File: src/rtl/prog_loader_pkg.sv
// Shared definitions for the program loader: instruction opcodes, loader FSM
// states and word/field widths. Imported by instr_encoder and prog_loader.
package prog_loader_pkg;

    localparam int unsigned AddrW = 8;
    localparam int unsigned CountW = 8;
    localparam int unsigned WordW = 32;

    // Instruction opcodes (7-bit). Any value not listed here is illegal.
    localparam logic [6:0] OpNop = 7'h00;
    localparam logic [6:0] OpAdd = 7'h02;
    localparam logic [6:0] OpSub = 7'h05;
    localparam logic [6:0] OpSlt = 7'h65;
    localparam logic [6:0] OpAnd = 7'h08;
    localparam logic [6:0] OpOr  = 7'h09;
    localparam logic [6:0] OpXor = 7'h0A;
    localparam logic [6:0] OpSt  = 7'h01;
    localparam logic [6:0] OpLod = 7'h21;
    localparam logic [6:0] OpAdi = 7'h22;
    localparam logic [6:0] OpSbi = 7'h25;
    localparam logic [6:0] OpNot = 7'h2E;
    localparam logic [6:0] OpAni = 7'h28;
    localparam logic [6:0] OpOri = 7'h29;
    localparam logic [6:0] OpXri = 7'h2A;
    localparam logic [6:0] OpAiu = 7'h62;
    localparam logic [6:0] OpSiu = 7'h45;
    localparam logic [6:0] OpMov = 7'h40;
    localparam logic [6:0] OpLsl = 7'h30;
    localparam logic [6:0] OpLsr = 7'h31;
    localparam logic [6:0] OpJmr = 7'h61;
    localparam logic [6:0] OpBz  = 7'h20;
    localparam logic [6:0] OpBnz = 7'h60;
    localparam logic [6:0] OpJmp = 7'h44;
    localparam logic [6:0] OpJml = 7'h07;

    typedef enum logic [1:0] {
        StIdle,
        StAccept,
        StWrite,
        StFin
    } state_e;

endpackage

File: src/rtl/instr_encoder.sv
// Combinational instruction packer and opcode legality checker.
// Ports:
//   opcode_i, dr_i, sa_i, sb_i, imm_i, use_imm_i : instruction fields
//   word_o  : packed 32-bit instruction word
//   legal_o : 1 when opcode_i is a known opcode
module instr_encoder
    import prog_loader_pkg::*;
(
    input  logic [6:0]  opcode_i,
    input  logic [4:0]  dr_i,
    input  logic [4:0]  sa_i,
    input  logic [4:0]  sb_i,
    input  logic [14:0] imm_i,
    input  logic        use_imm_i,
    output logic [31:0] word_o,
    output logic        legal_o
);

    always_comb begin
        legal_o = 1'b0;
        unique case (opcode_i)
            OpNop, OpAdd, OpSub, OpSlt, OpAnd, OpOr, OpXor, OpSt, OpLod,
            OpAdi, OpSbi, OpNot, OpAni, OpOri, OpXri, OpAiu, OpSiu, OpMov,
            OpLsl, OpLsr, OpJmr, OpBz, OpBnz, OpJmp, OpJml: legal_o = 1'b1;
            default: legal_o = 1'b0;
        endcase
    end

    always_comb begin
        word_o = {opcode_i, dr_i, sa_i, (use_imm_i ? imm_i : {sb_i, 10'b0})};
        // NOP carries no operands; clear them so stale fields never leak into memory.
        if (opcode_i == OpNop) begin
            word_o[24:0] = '0;
        end
    end

endmodule

File: src/rtl/prog_loader.sv
// Program loader: accepts instruction fields over a valid/ready handshake,
// packs them and writes them to consecutive instruction-memory addresses.
// Ports:
//   CLK, RESET_N          : clock, async active-low reset
//   START, BASE_ADDR, COUNT : session start, first address, word count
//   IN_VALID / IN_READY   : field handshake; IN_OPCODE..IN_USE_IMM fields
//   MEM_WE, MEM_ADDR, MEM_WDATA : instruction-memory write port
//   BUSY, DONE            : session active, one-cycle end-of-session pulse
//   ERR, ERR_ADDR         : sticky illegal-opcode flag and its address
module prog_loader
    import prog_loader_pkg::*;
(
    input  logic        CLK,
    input  logic        RESET_N,
    input  logic        START,
    input  logic [7:0]  BASE_ADDR,
    input  logic [7:0]  COUNT,
    input  logic        IN_VALID,
    output logic        IN_READY,
    input  logic [6:0]  IN_OPCODE,
    input  logic [4:0]  IN_DR,
    input  logic [4:0]  IN_SA,
    input  logic [4:0]  IN_SB,
    input  logic [14:0] IN_IMM,
    input  logic        IN_USE_IMM,
    output logic        MEM_WE,
    output logic [7:0]  MEM_ADDR,
    output logic [31:0] MEM_WDATA,
    output logic        BUSY,
    output logic        DONE,
    output logic        ERR,
    output logic [7:0]  ERR_ADDR
);

    state_e            state_q, state_d;
    logic [AddrW-1:0]  addr_q, addr_d;
    logic [CountW-1:0] count_q, count_d;
    logic [AddrW-1:0]  mem_addr_q, mem_addr_d;
    logic [WordW-1:0]  mem_wdata_q, mem_wdata_d;
    logic              err_q, err_d;
    logic [AddrW-1:0]  err_addr_q, err_addr_d;

    logic [WordW-1:0]  enc_word;
    logic              enc_legal;

    instr_encoder u_encoder (
        .opcode_i  (IN_OPCODE),
        .dr_i      (IN_DR),
        .sa_i      (IN_SA),
        .sb_i      (IN_SB),
        .imm_i     (IN_IMM),
        .use_imm_i (IN_USE_IMM),
        .word_o    (enc_word),
        .legal_o   (enc_legal)
    );

    always_comb begin
        state_d     = state_q;
        addr_d      = addr_q;
        count_d     = count_q;
        mem_addr_d  = mem_addr_q;
        mem_wdata_d = mem_wdata_q;
        err_d       = err_q;
        err_addr_d  = err_addr_q;

        unique case (state_q)
            StIdle: begin
                if (START) begin
                    addr_d  = BASE_ADDR;
                    count_d = COUNT;
                    err_d   = 1'b0;
                    state_d = (COUNT == '0) ? StFin : StAccept;
                end
            end
            StAccept: begin
                if (IN_VALID) begin
                    if (enc_legal) begin
                        // Write port registers double as the word register, so they
                        // naturally hold their last values between writes.
                        mem_addr_d  = addr_q;
                        mem_wdata_d = enc_word;
                        state_d     = StWrite;
                    end else begin
                        err_d      = 1'b1;
                        err_addr_d = addr_q;
                        state_d    = StFin;
                    end
                end
            end
            StWrite: begin
                addr_d  = addr_q + 8'd1;  // wraps FF -> 00
                count_d = count_q - 8'd1;
                state_d = (count_q == 8'd1) ? StFin : StAccept;
            end
            StFin: begin
                state_d = StIdle;
            end
            default: begin
                state_d = StIdle;
            end
        endcase
    end

    always_ff @(posedge CLK or negedge RESET_N) begin
        if (!RESET_N) begin
            state_q     <= StIdle;
            addr_q      <= '0;
            count_q     <= '0;
            mem_addr_q  <= '0;
            mem_wdata_q <= '0;
            err_q       <= 1'b0;
            err_addr_q  <= '0;
        end else begin
            state_q     <= state_d;
            addr_q      <= addr_d;
            count_q     <= count_d;
            mem_addr_q  <= mem_addr_d;
            mem_wdata_q <= mem_wdata_d;
            err_q       <= err_d;
            err_addr_q  <= err_addr_d;
        end
    end

    // Decoded straight from the state register so reset clears them at once.
    assign IN_READY  = (state_q == StAccept);
    assign MEM_WE    = (state_q == StWrite);
    assign BUSY      = (state_q != StIdle);
    assign DONE      = (state_q == StFin);
    assign MEM_ADDR  = mem_addr_q;
    assign MEM_WDATA = mem_wdata_q;
    assign ERR       = err_q;
    assign ERR_ADDR  = err_addr_q;

endmodule

File: config.mk
export PLATFORM = asap7
export DESIGN_NAME = prog_loader
export DESIGN_NICKNAME = d
export VERILOG_FILES = /design/src/rtl/prog_loader_pkg.sv /design/src/rtl/instr_encoder.sv /design/src/rtl/prog_loader.sv
export SDC_FILE = /design/constraint.sdc
export NUM_CORES = 1
export LEC_CHECK = 0
export ABC_AREA = 1
export CORE_ASPECT_RATIO = 0.6
export CORE_MARGIN = 1.5
export CORE_UTILIZATION = 59
export CORNER = BC
export CTS_CLUSTER_DIAMETER = 10
export CTS_CLUSTER_SIZE = 12
export DETAILED_ROUTE_END_ITERATION = 16
export DONT_BUFFER_PORTS = 1
export PLACE_DENSITY_LB_ADDON = 0.08
export REMOVE_ABC_BUFFERS = 1
export SLEW_MARGIN = 20
export SYNTH_ARGS = -nofsm -noshare
export SYNTH_HDL_FRONTEND = slang
export SYNTH_HIERARCHICAL = 1
export SYNTH_MINIMUM_KEEP_SIZE = 0
export SYNTH_SLANG_ARGS = --single-unit
File: constraint.sdc
# times in ps, capacitances in fF
create_clock -name CLK -period 460 [get_ports CLK]
set_clock_uncertainty 10 [all_clocks]
set_input_delay 69 -clock CLK [delete_from_list [all_inputs] [get_ports CLK]]
set_output_delay 69 -clock CLK [all_outputs]
set_load 10 [all_outputs]
Word-level counts from Yosys, hierarchy flattened
Cells that the tools add are included.
- memories: 0
- latch bits: 0
- input bits: 58
- RAM bits: 0
- output and inout port bits: 53
- register bits: 67
- memory bits (read-only): 0
- div/mod/pow operators: 0
- bitwise logic cells: 1
- equality and inequality tests: 31
- muxes and demuxes: 17
- multipliers: 0
- reductions and logical operators: 12
- shifts and indexed selects: 0
- $lt $le $gt $ge: 0
- add/sub/neg operators: 2
- operators with widths (cell ; number):
    $eq 7x6->1 const B ; 10
    $eq 7x7->1 const B ; 7
    $pmux 8 s2 ; 2
    $mux 25 ; 1
    $reduce_or 25->1 ; 1
    $eq 7x4->1 const B ; 3
    $mux 8 ; 2
    $mux 15 ; 1
    $eq 7x3->1 const B ; 2
    $add 8x1->8 const B ; 1
    $eq 8x1->1 const B ; 1
    $logic_not 8->1 ; 1
    $mux 2 ; 4
    $pmux 2 s4 ; 1
    $sub 8x1->8 const B ; 1
    $eq 7x1->1 const B ; 1
    $eq 7x2->1 const B ; 1
    $logic_not 7->1 ; 1
    $ne 2x2->1 const B ; 3
    $reduce_and 3->1 ; 2
    $reduce_bool 2->1 ; 3
    $mux 1 ; 5
    $eq 2x2->1 const B ; 2
    $reduce_and 2->1 ; 2
    5 further kinds ; 5

Depth between registers and ports, before layout
Gate-level depths: netlist of the first run.
- depth after elaboration: 6
- depth in mapped cells: 13
- mapped depth without buffers: 11

Cells and area by module
Netlist of the first run, hierarchy kept.
- by module, submodules not included (module ; sequential area each (µm²) ; instances ; area each (µm²) ; cells each):
    prog_loader ; 25.398 ; 1 ; 51.220 ; 365
    instr_encoder ; 0.000 ; 1 ; 9.404 ; 109

Worst setup path before layout of the first run
OpenSTA, ideal clock, no wires.
- path type: input to register
- from: input port IN_OPCODE[4]
- to: register err_addr_q[6], in the netlist ERR_ADDR[6]
- arrival time: 248.3 ps
- data required time: 444.5 ps
- setup time: 5.5 ps
- path slack: 196.2 ps
- buffers on the path: 2
- stages on the path: 13
- cell sequence: BUFx3 INVx1 NAND2x1 NOR2x1 NAND2x1 NAND2x1 NOR2x1 NAND2x1 INVx1 NAND2x2 BUFx6f NOR2x1 AO21x2
- cells in the longest elaborated chain, start to end: 5
- RTL lines (what ; line ; RTL):
    start, declared ; prog_loader.sv:20 ; input logic [6:0] IN_OPCODE,
    $eq 7x2->1 (tied with other cells) ; instr_encoder.sv:21 ; unique case (opcode_i)
    $reduce_or 25->1 * ; instr_encoder.sv:21 ;
    $mux 1 * ; instr_encoder.sv:21 ;
    net enc_legal ; prog_loader.sv:44 ; logic enc_legal;
    $not 1->1 (no line) * ; n/a ;
    $reduce_and 3->1 (no line) * ; n/a ;
    end signal, assigned ; prog_loader.sv:120 ; err_addr_q <= err_addr_d;
    end, declared ; prog_loader.sv:41 ; logic [AddrW-1:0] err_addr_q, err_addr_d;
Mark *: on every way through the listed nets, which the timed path passes. The rest lies on a longest branch.
A chain may end at the register's enable or synchronous reset.

Worst setup path after layout of the first run
- from: register state_q[1]
- to: output port MEM_WE
- cells in the longest elaborated chain, start to end: 1
- RTL lines (what ; line ; RTL):
    start, declared ; prog_loader.sv:35 ; state_e state_q, state_d;
    start signal, assigned ; prog_loader.sv:106 ; state_q <= StIdle;
    start signal, assigned ; prog_loader.sv:114 ; state_q <= state_d;
    $eq 2x2->1 ; prog_loader.sv:126 ; assign MEM_WE = (state_q == StWrite);
    end, declared ; prog_loader.sv:26 ; output logic MEM_WE,
No other way between the ends.

==> flow_metrics.env, run 1 <==
export IMPL_power_leakage_nw=29.5
export IMPL_dieArea_um2=175
export IMPL_drt_initial_drc_count=79
export IMPL_totalWireLength_um=1250
export IMPL_cap_violations=0
export IMPL_clk_latency_ps=46
export IMPL_yosys_warnings=33
export IMPL_intPower_mw=0.669
export IMPL_peakVddDrop_mv=4.40
export IMPL_ctsHtreeMaxLevel=3
export IMPL_worst_path_buf_inv=2
export IMPL_hold_violations=0
export IMPL_slowest_delay_ps=74
export IMPL_netSwitchingFraction_pct=51.4
export IMPL_endpoint_kind="output port"
export IMPL_wl_per_cell_um=2.16
export IMPL_tns_ps=0
export IMPL_maxSlewHeadroom_pct=36.1
export IMPL_required_ps=381
export IMPL_io_pins=111
export IMPL_num_vias=4019
export IMPL_total_power_mw=1.38
export IMPL_num_fill_cells=557
export IMPL_finalCriticalPeriod_ps=314
export IMPL_share_comb_of_total_power_pct=53.1
export IMPL_p_clk_share_pct=14.0
export IMPL_port_buffers=0
export IMPL_postCtsSetupRepairBufs=0
export IMPL_synth_cell_types=32
export IMPL_holdPathStages=2
export IMPL_die_w_um=16.1
export IMPL_worst_setup_path_type="flip-flop to output port"
export IMPL_post_route_period_util_pct=68.2
export IMPL_fmax_mhz=3190
export IMPL_syn_avg_cell_area_um2=0.128
export IMPL_worstSetupStartpointType="flip-flop"
export IMPL_slowest_stage="DFFASRHQNx1"
export IMPL_areaGrowthSynthToFinish_pct=4.74
export IMPL_grt_max_degree=58
export IMPL_wl_m4_um=177
export IMPL_rows=28
export IMPL_critical_path_cell_chain="INVx4, NAND2x2, INVx2"
export IMPL_crit_path_max_fanout=15
export IMPL_grt_pass1_wl_um=1950
export IMPL_finalMaxSlewViolations=0
export IMPL_status="finished, final reports clean"
export IMPL_synth_seq_cells=67
export IMPL_power_density_mw_per_mm2=21700
export IMPL_mostFrequentLayoutCells="84 x INVx1, 67 x DFFASRHQNx1, 67 x TIEHIx1, 54 x NOR2x1, 45 x AO21x1"
export IMPL_synth_cell_area_um2=60.6
export IMPL_dp_hpwl_um=926
export IMPL_grt_ovfl_total=0
export IMPL_holdWs_ps=12.4
export IMPL_clock_sinks=67
export IMPL_cts_tree="built"
export IMPL_arrival_ps=235
export IMPL_avgViaCountPerCell=6.95
export IMPL_reg2regPathDepth=7
export IMPL_pwr_share_seq_pct=32.9
export IMPL_drc=0
export IMPL_min_to="count_q[2]"
export IMPL_crit_start="state_q[1]"
export IMPL_root_buffer="BUFx4"
export IMPL_switchingPower_mw=0.707
export IMPL_post_dp_cell_area_um2=61.2
export IMPL_r2r_start="state_q[1]"
export IMPL_wl_m3_um=517
export IMPL_die_y_um=10.9
export IMPL_antennaDiodeCount=0
export IMPL_grt_pass1_vias=3656
export IMPL_setup_viol=0
export IMPL_core_um2=98.8
export IMPL_finish_utilization_pct=64.3
export IMPL_gp_congestion=0.550
export IMPL_drt_m2_wl_um=478
export IMPL_netlist_instances=474
export IMPL_drive_gt1_share_pct=17.6
export IMPL_ant_nets=0
export IMPL_critPathTopFamily="flip-flops"
export IMPL_cp_depth=3
export IMPL_cts_buffer_depth=2
export IMPL_hp_start="COUNT[2]"
export IMPL_fin_nets=575
export IMPL_cts_buffers_inserted=9
export IMPL_dr_pass1_iters=4
export IMPL_reg2reg_slack_ps=193
export IMPL_layout_commonest_cell="INVx1"
export IMPL_seq_area_frac_synth_pct=41.9
export IMPL_clk_pin_slew_ps=17
export IMPL_worstMarginPinSlew_ps=204
export IMPL_initial_core_util_pct=61.4
export IMPL_rsz0062_at_grt="false"
export IMPL_postLayoutCellArea_um2=63.5
export IMPL_grt_usage_pct=8.68
export IMPL_reg2reg_to="count_q[4]"
export IMPL_hold_class="input port to flip-flop"
cell usage after synthesis:
cell | n | area (µm²)
INVx4 | 1 | 0.0875
BUFx6f | 8 | 1.17
OR4x1 | 3 | 0.306
NOR2x1 | 54 | 4.72
OAI21x1 | 13 | 1.52
OA21x2 | 6 | 0.612
NOR3x1 | 4 | 0.642
AO21x1 | 45 | 3.94
AOI22x1 | 1 | 0.146
NAND2x1 | 29 | 2.54
NAND2x2 | 5 | 0.729
AND3x1 | 38 | 3.32
BUFx3 | 8 | 0.700
OA22x2 | 1 | 0.146
AND3x4 | 1 | 0.204
AO22x1 | 1 | 0.131
OAI22x1 | 3 | 0.437
BUFx2 | 18 | 1.31
DFFASRHQNx1 | 67 | 25.4
AND4x1 | 1 | 0.102
BUFx12f | 3 | 0.787
INVx2 | 1 | 0.0583
AO21x2 | 21 | 2.14
INVx3 | 1 | 0.0729
OR2x2 | 4 | 0.350
INVx1 | 84 | 3.67
AO32x1 | 1 | 0.117
TIEHIx1 | 1 | 0.0437
AOI21x1 | 15 | 1.75
AND2x2 | 31 | 2.71
NAND3x1 | 4 | 0.642
BUFx4f | 1 | 0.117
power groups by stage:
stage | Combinational (mW) | Sequential [mW] | Clock [mW]
final | 0.731 | 0.453 | 0.192
after global routing | 0.756 | 0.460 | 0.201
after CTS | 0.734 | 0.453 | 0.193
after detailed placement | 0.727 | 0.459 | 0
after global placement | 0.723 | 0.458 | 0
after floorplan | 0.677 | 0.449 | 0
how the worst max path moves through the flow:
stage	to
after floorplan	MEM_ADDR[0]
after global placement	MEM_WDATA[31]
after detailed placement	MEM_ADDR[5]
after CTS	MEM_WE
after global routing	MEM_WE
final	MEM_WE
sequential cells by signal, indices dropped and copies added, names as in the netlist:
name       cells
count_q        8
ERR_ADDR       8
state_q        2
MEM_ADDR       8
ERR            1
MEM_WDATA     32
addr_q         8
through the flow:
stage | cells | setup slack [ps]
after floorplan | 502 | 151
final | 578 | 146
after detailed placement | 560 | 195
after CTS | 578 | 148
after global placement | 560 | 200
after global routing | 578 | 136
repair_timing:
action / in CTS / in global routing
endpoints found under the hold margin: 57 / 0
hold buffers: 2 / 0
resized for setup: 0 / 0
metal layers:
metal / GRT usage [%] / part of all wire, % / up-vias
M7: 0 / 0 / -
M6: 0 / 0 / 0
M5: 3.32 / 6.2 / 0
M4: 4.77 / 14 / 69
M3: 14.4 / 41 / 312
M2: 20.6 / 38 / 2150
M1: - / - / 1488
worst register-to-register path, delay by kind of cell, from the launching register on:
kind,cells,stage delay (ps)
and+or+nand+nor,4,71
buffers and inverters,2,74
DFF,1,74
AOI/OAI and AO/OA,1,25
cells by family (layout without fill, tap and decap cells):
logic type	Yosys count	count (layout)	share of synthesized area, %
compound gates	107	107	18.0
buf+inv	125	107	13.2
flops	67	67	41.9
other cells	1	67	0.0722
simple gates	174	174	26.8
layout make-up:
cell class                      count  area, µm²  share of cell area [%]
Tie cell                           67       2.93                    4.62
Clock inverter                      2      0.146                   0.230
Inverter                           87       3.89                    6.13
Sequential cell                    67       25.4                    40.0
Multi-Input combinational cell    281       27.2                    42.8
Clock buffer                       14       1.97                    3.10
Timing Repair Buffer                4      0.321                   0.505
Tap cell                           56       1.63                    2.57
No activity file was read; power rests on OpenSTA's default activity.
==> run 2, diff against run 1 <==
==> constraint.sdc (replaced) <==
# times in ps, capacitances in fF
create_clock -name CLK -period 290 [get_ports CLK]
set_clock_uncertainty 10 [all_clocks]
set_input_delay 43.5 -clock CLK [delete_from_list [all_inputs] [get_ports CLK]]
set_output_delay 43.5 -clock CLK [all_outputs]
set_load 10 [all_outputs]
==> flow_metrics.env, run 2 (synthesis results as in run 1) <==
export IMPL_status="finished, final reports clean"
export IMPL_crit_path_max_fanout=15
export IMPL_grt_pass1_wl_um=1950
export IMPL_tns_ps=0
export IMPL_setup_viol=0
export IMPL_totalWireLength_um=1250
export IMPL_finish_utilization_pct=66.6
export IMPL_worst_setup_path_type="flip-flop to output port"
export IMPL_dieArea_um2=175
export IMPL_mostFrequentLayoutCells="84 x INVx1, 67 x DFFASRHQNx1, 67 x TIEHIx1, 54 x NOR2x1, 45 x AO21x1"
export IMPL_wl_per_cell_um=2.08
export IMPL_ant_nets=0
export IMPL_gp_congestion=0.556
export IMPL_cts_buffers_inserted=9
export IMPL_postCtsSetupRepairBufs=0
export IMPL_root_buffer="BUFx4"
export IMPL_r2r_start="state_q[1]"
export IMPL_power_density_mw_per_mm2=33100
export IMPL_required_ps=237
export IMPL_drt_m2_wl_um=482
export IMPL_dp_slack_ps=70.4
export IMPL_avgViaCountPerCell=6.94
export IMPL_fmax_mhz=3690
export IMPL_fin_ws_ps=19.1
export IMPL_wl_m4_um=172
export IMPL_ctsHtreeMaxLevel=3
export IMPL_drt_initial_drc_count=88
export IMPL_hold_violations=0
export IMPL_peakVddDrop_mv=5.80
export IMPL_cts_buffer_depth=2
export IMPL_clk_pin_slew_ps=15
export IMPL_worstMarginPinSlew_ps=78.2
export IMPL_drc=0
export IMPL_cap_violations=0
export IMPL_maxSlewHeadroom_pct=75.5
export IMPL_hold_class="input port to flip-flop"
export IMPL_grt_ovfl_total=0
export IMPL_finalMaxSlewViolations=0
export IMPL_port_buffers=0
export IMPL_core_um2=98.8
export IMPL_worstSetupStartpointType="flip-flop"
export IMPL_post_route_period_util_pct=93.4
export IMPL_antennaDiodeCount=0
export IMPL_rows=28
export IMPL_arrival_ps=217
export IMPL_die_y_um=10.9
export IMPL_grt_pass1_vias=3732
export IMPL_clk_latency_ps=45
export IMPL_num_vias=4194
export IMPL_die_w_um=16.1
export IMPL_fin_nets=601
export IMPL_grt_max_degree=68
export IMPL_areaGrowthSynthToFinish_pct=8.61
export IMPL_cts_tree="built"
export IMPL_crit_start="state_q[1]"
export IMPL_rsz0062_at_grt="false"
export IMPL_drive_gt1_share_pct=21.5
export IMPL_dr_pass1_iters=4
export IMPL_endpoint_kind="output port"
export IMPL_grt_usage_pct=8.68
export IMPL_power_leakage_nw=31.3
export IMPL_initial_core_util_pct=61.4
export IMPL_wl_m3_um=528
export IMPL_hp_start="BASE_ADDR[6]"
export IMPL_io_pins=111
export IMPL_dp_hpwl_um=929
export IMPL_largest_reg_flops=32
export IMPL_num_fill_cells=533
export IMPL_layout_commonest_cell="INVx1"
export IMPL_clock_sinks=67
export IMPL_finalCriticalPeriod_ps=271
==> run 2: final timing paths <==
| path | end | slack, ps | depth (start not counted) |
|---|---|---|---|
| setup / recovery | MEM_WE | 19 | 4 |
| hold / removal | addr_q[6] | 3 | 3 |
| setup reg to reg | MEM_WDATA[28] | 64 | 4 |
| hold reg to reg | ERR | 30 | 1 |
| max in group asynchronous | addr_q[3] | 206 | 4 |
| min in group asynchronous | MEM_WDATA[13] | 7 | 3 |
==> run 2: cell type report <==
class                           count  area, µm²  share of cell area (%)
Multi-Input combinational cell    281       27.2                    41.3
Sequential cell                    67       25.4                    38.6
Inverter                           87       3.89                    5.91
Tie cell                           67       2.93                    4.45
Timing Repair Buffer               30       2.78                    4.23
Clock buffer                       16       2.00                    3.03
Tap cell                           56       1.63                    2.48
==> run 2: stage by stage <==
stage                     hold slack (ps)  cell area, µm²  total power, mW  cells
after detailed placement             18.0            61.7             1.89    565
after global routing                0.131            65.8             2.24    604
final                                2.58            65.8             2.18    604
after CTS                           0.585            65.0             2.18    599
after global placement               18.9            61.7             1.88    565
after floorplan                      16.6            59.4             1.79    502
==> run 2: layer usage <==
metal  part of all wire, %  track usage [%]  vias to the layer above
M7                       0                0                        -
M6                       0                0                        0
M5                     5.6             3.06                        0
M4                      14             4.74                       75
M3                      42             14.2                      344
M2                      38             21.0                     2235
M1                       -                -                     1540
==> run 2: where the power goes <==
group / internal (mW) / switching, mW
Combinational: 0.308 / 0.879
Clock: 0.167 / 0.117
Sequential: 0.590 / 0.119
==> run 2: critical path, cell delays in order, from the launching register on <==
cell	delay [ps]
DFFASRHQNx1	73
INVx4	26
NAND2x2	10
INVx2	27
BUFx3	29
==> run 2: what timing repair did <==
item                      4_1_cts  5_1_grt
gates resized for setup         0        0
hold buffers                   18        3
hold endpoints to repair       83        4
==> run 3, diff against run 2 <==
--- a/config.mk
+++ b/config.mk
@@ -7,7 +7,6 @@
 export LEC_CHECK = 0
 export ABC_AREA = 1
 export CORE_ASPECT_RATIO = 0.6
-export CORE_MARGIN = 1.5
 export CORE_UTILIZATION = 59
 export CORNER = BC
 export CTS_CLUSTER_DIAMETER = 10
@@ -22,3 +21,4 @@
 export SYNTH_HIERARCHICAL = 1
 export SYNTH_MINIMUM_KEEP_SIZE = 0
 export SYNTH_SLANG_ARGS = --single-unit
+export TNS_END_PERCENT = 30
==> flow_metrics.env, run 3 (synthesis results as in run 1) <==
export IMPL_ant_nets=0
export IMPL_grt_ovfl_total=0
export IMPL_fmax_mhz=3700
export IMPL_postCtsSetupRepairBufs=0
export IMPL_core_um2=98.4
export IMPL_die_y_um=9.85
export IMPL_io_pins=111
export IMPL_instances_no_fill=610
export IMPL_totalWireLength_um=1150
export IMPL_holdPathStages=3
export IMPL_worst_path_buf_inv=3
export IMPL_grt_usage_pct=9.57
export IMPL_finish_utilization_pct=67.0
export IMPL_crit_end="MEM_WE"
export IMPL_grt_max_degree=68
export IMPL_mostFrequentLayoutCells="84 x INVx1, 67 x DFFASRHQNx1, 67 x TIEHIx1, 54 x NOR2x1, 45 x AO21x1"
export IMPL_fin_nets=607
export IMPL_worst_setup_path_type="flip-flop to output port"
export IMPL_endpoint_kind="output port"
export IMPL_arrival_ps=217
export IMPL_rows=28
export IMPL_worstSetupStartpointType="flip-flop"
export IMPL_dr_pass1_iters=3
export IMPL_ctsHtreeMaxLevel=3
export IMPL_slowest_stage="DFFASRHQNx1"
export IMPL_grt_pass1_vias=3762
export IMPL_tns_ps=0
export IMPL_cts_buffer_depth=2
export IMPL_dp_hpwl_um=846
export IMPL_power_leakage_nw=31.4
export IMPL_peakVddDrop_mv=5.88
export IMPL_post_dp_cell_area_um2=61.7
export IMPL_rsz0062_at_grt="false"
export IMPL_cts_tree="built"
export IMPL_critical_path_cell_chain="INVx4, NAND2x2, INVx2, BUFx3"
export IMPL_reg2reg_to="ERR_ADDR[6]"
export IMPL_drive_gt1_share_pct=22.4
export IMPL_cts_buffers_inserted=9
export IMPL_post_route_period_util_pct=93.2
export IMPL_wl_per_cell_um=1.89
export IMPL_required_ps=237
export IMPL_status="finished, final reports clean"
export IMPL_root_buffer="BUFx4"
export IMPL_finalMaxSlewViolations=0
export IMPL_crit_start="state_q[1]"
export IMPL_layout_commonest_cell="INVx1"
export IMPL_crit_path_max_fanout=15
export IMPL_antennaDiodeCount=0
export IMPL_cts_resized=0
export IMPL_r2r_start="state_q[1]"
export IMPL_reg2reg_slack_ps=53
export IMPL_finalCriticalPeriod_ps=270
export IMPL_areaGrowthSynthToFinish_pct=8.78
export IMPL_avgViaCountPerCell=6.72
export IMPL_die_w_um=15.1
export IMPL_grt_pass1_wl_um=1810
export IMPL_gp_congestion=0.557
export IMPL_ctsHoldBuffers=21
export IMPL_critPathTopFamily="buffers and inverters"
export IMPL_clk_pin_slew_ps=17
export IMPL_reg2regPathDepth=5
export IMPL_num_vias=4100
export IMPL_holdWs_ps=2.64
export IMPL_worstMarginPinSlew_ps=75.5
export IMPL_place_inst=565
export IMPL_setup_viol=0
export IMPL_drt_initial_drc_count=100
export IMPL_clk_latency_ps=46
export IMPL_initial_core_util_pct=61.6
export IMPL_slowest_delay_ps=73
export IMPL_hp_start="COUNT[1]"
export IMPL_hold_class="input port to flip-flop"
export IMPL_largest_reg_flops=32
export IMPL_dieArea_um2=149
export IMPL_maxSlewHeadroom_pct=76.4
export IMPL_drc=0
export IMPL_cp_depth=4
export IMPL_hold_violations=0
export IMPL_clock_sinks=67
export IMPL_cap_violations=0
export IMPL_power_density_mw_per_mm2=32400
export IMPL_port_buffers=0
export IMPL_postLayoutCellArea_um2=65.9
run 3: cell count changes in the layout (fill, tap and decap cells not counted), moves of 2 or more:
| cell | before | now |
|---|---|---|
| BUFx8 | 4 | 1 |
| BUFx2 | 23 | 28 |
| INVx3 | 1 | 3 |
| INVx5 | 0 | 2 |
run 3: worst min path at each step:
stage	end	slack (ps)
global placement	MEM_WDATA[14]	18
detailed placement	MEM_WDATA[14]	19
CTS	addr_q[3]	0.1
finish	count_q[1]	3
global route	count_q[3]	0.7
floorplan	ERR	17
run 3: layout make-up:
type                    instances  area (µm²)
clock buffers                  11        1.17
clock inverters                 5       0.437
fillers                       588        32.4
inverters                      87        3.89
multi-input cells             281        27.2
flip-flops and latches         67        25.4
well taps                      56        1.63
tie cells                      67        2.93
repair buffers                 36        3.28
run 3: through the flow:
| stage | setup slack [ps] | total power [mW] |
|---|---|---|
| after global routing | 13.0 | 2.19 |
| after global placement | 60.4 | 1.87 |
| after floorplan | -5.25 | 1.79 |
| after CTS | 20.8 | 2.14 |
| after detailed placement | 56.7 | 1.88 |
| final | 19.7 | 2.13 |
run 3: metal layers:
layer | vias up | wire length [µm] | track usage (%)
M1 | 1552 | - | -
M2 | 2195 | 445 | 23.2
M3 | 277 | 484 | 15.7
M4 | 76 | 152 | 5.21
M5 | 0 | 71 | 3.53
M6 | 0 | 0 | 0
M7 | - | 0 | 0
run 3: report_power, final:
part	switching (mW)	total (mW)	internal, mW
registers	0.121	0.709	0.589
clock network	0.135	0.240	0.105
logic	0.873	1.18	0.312
run 3: worst min-delay path, cell delays in order:
cell     delay [ps]
BUFx2            11
OAI22x1          10
OAI22x1           7
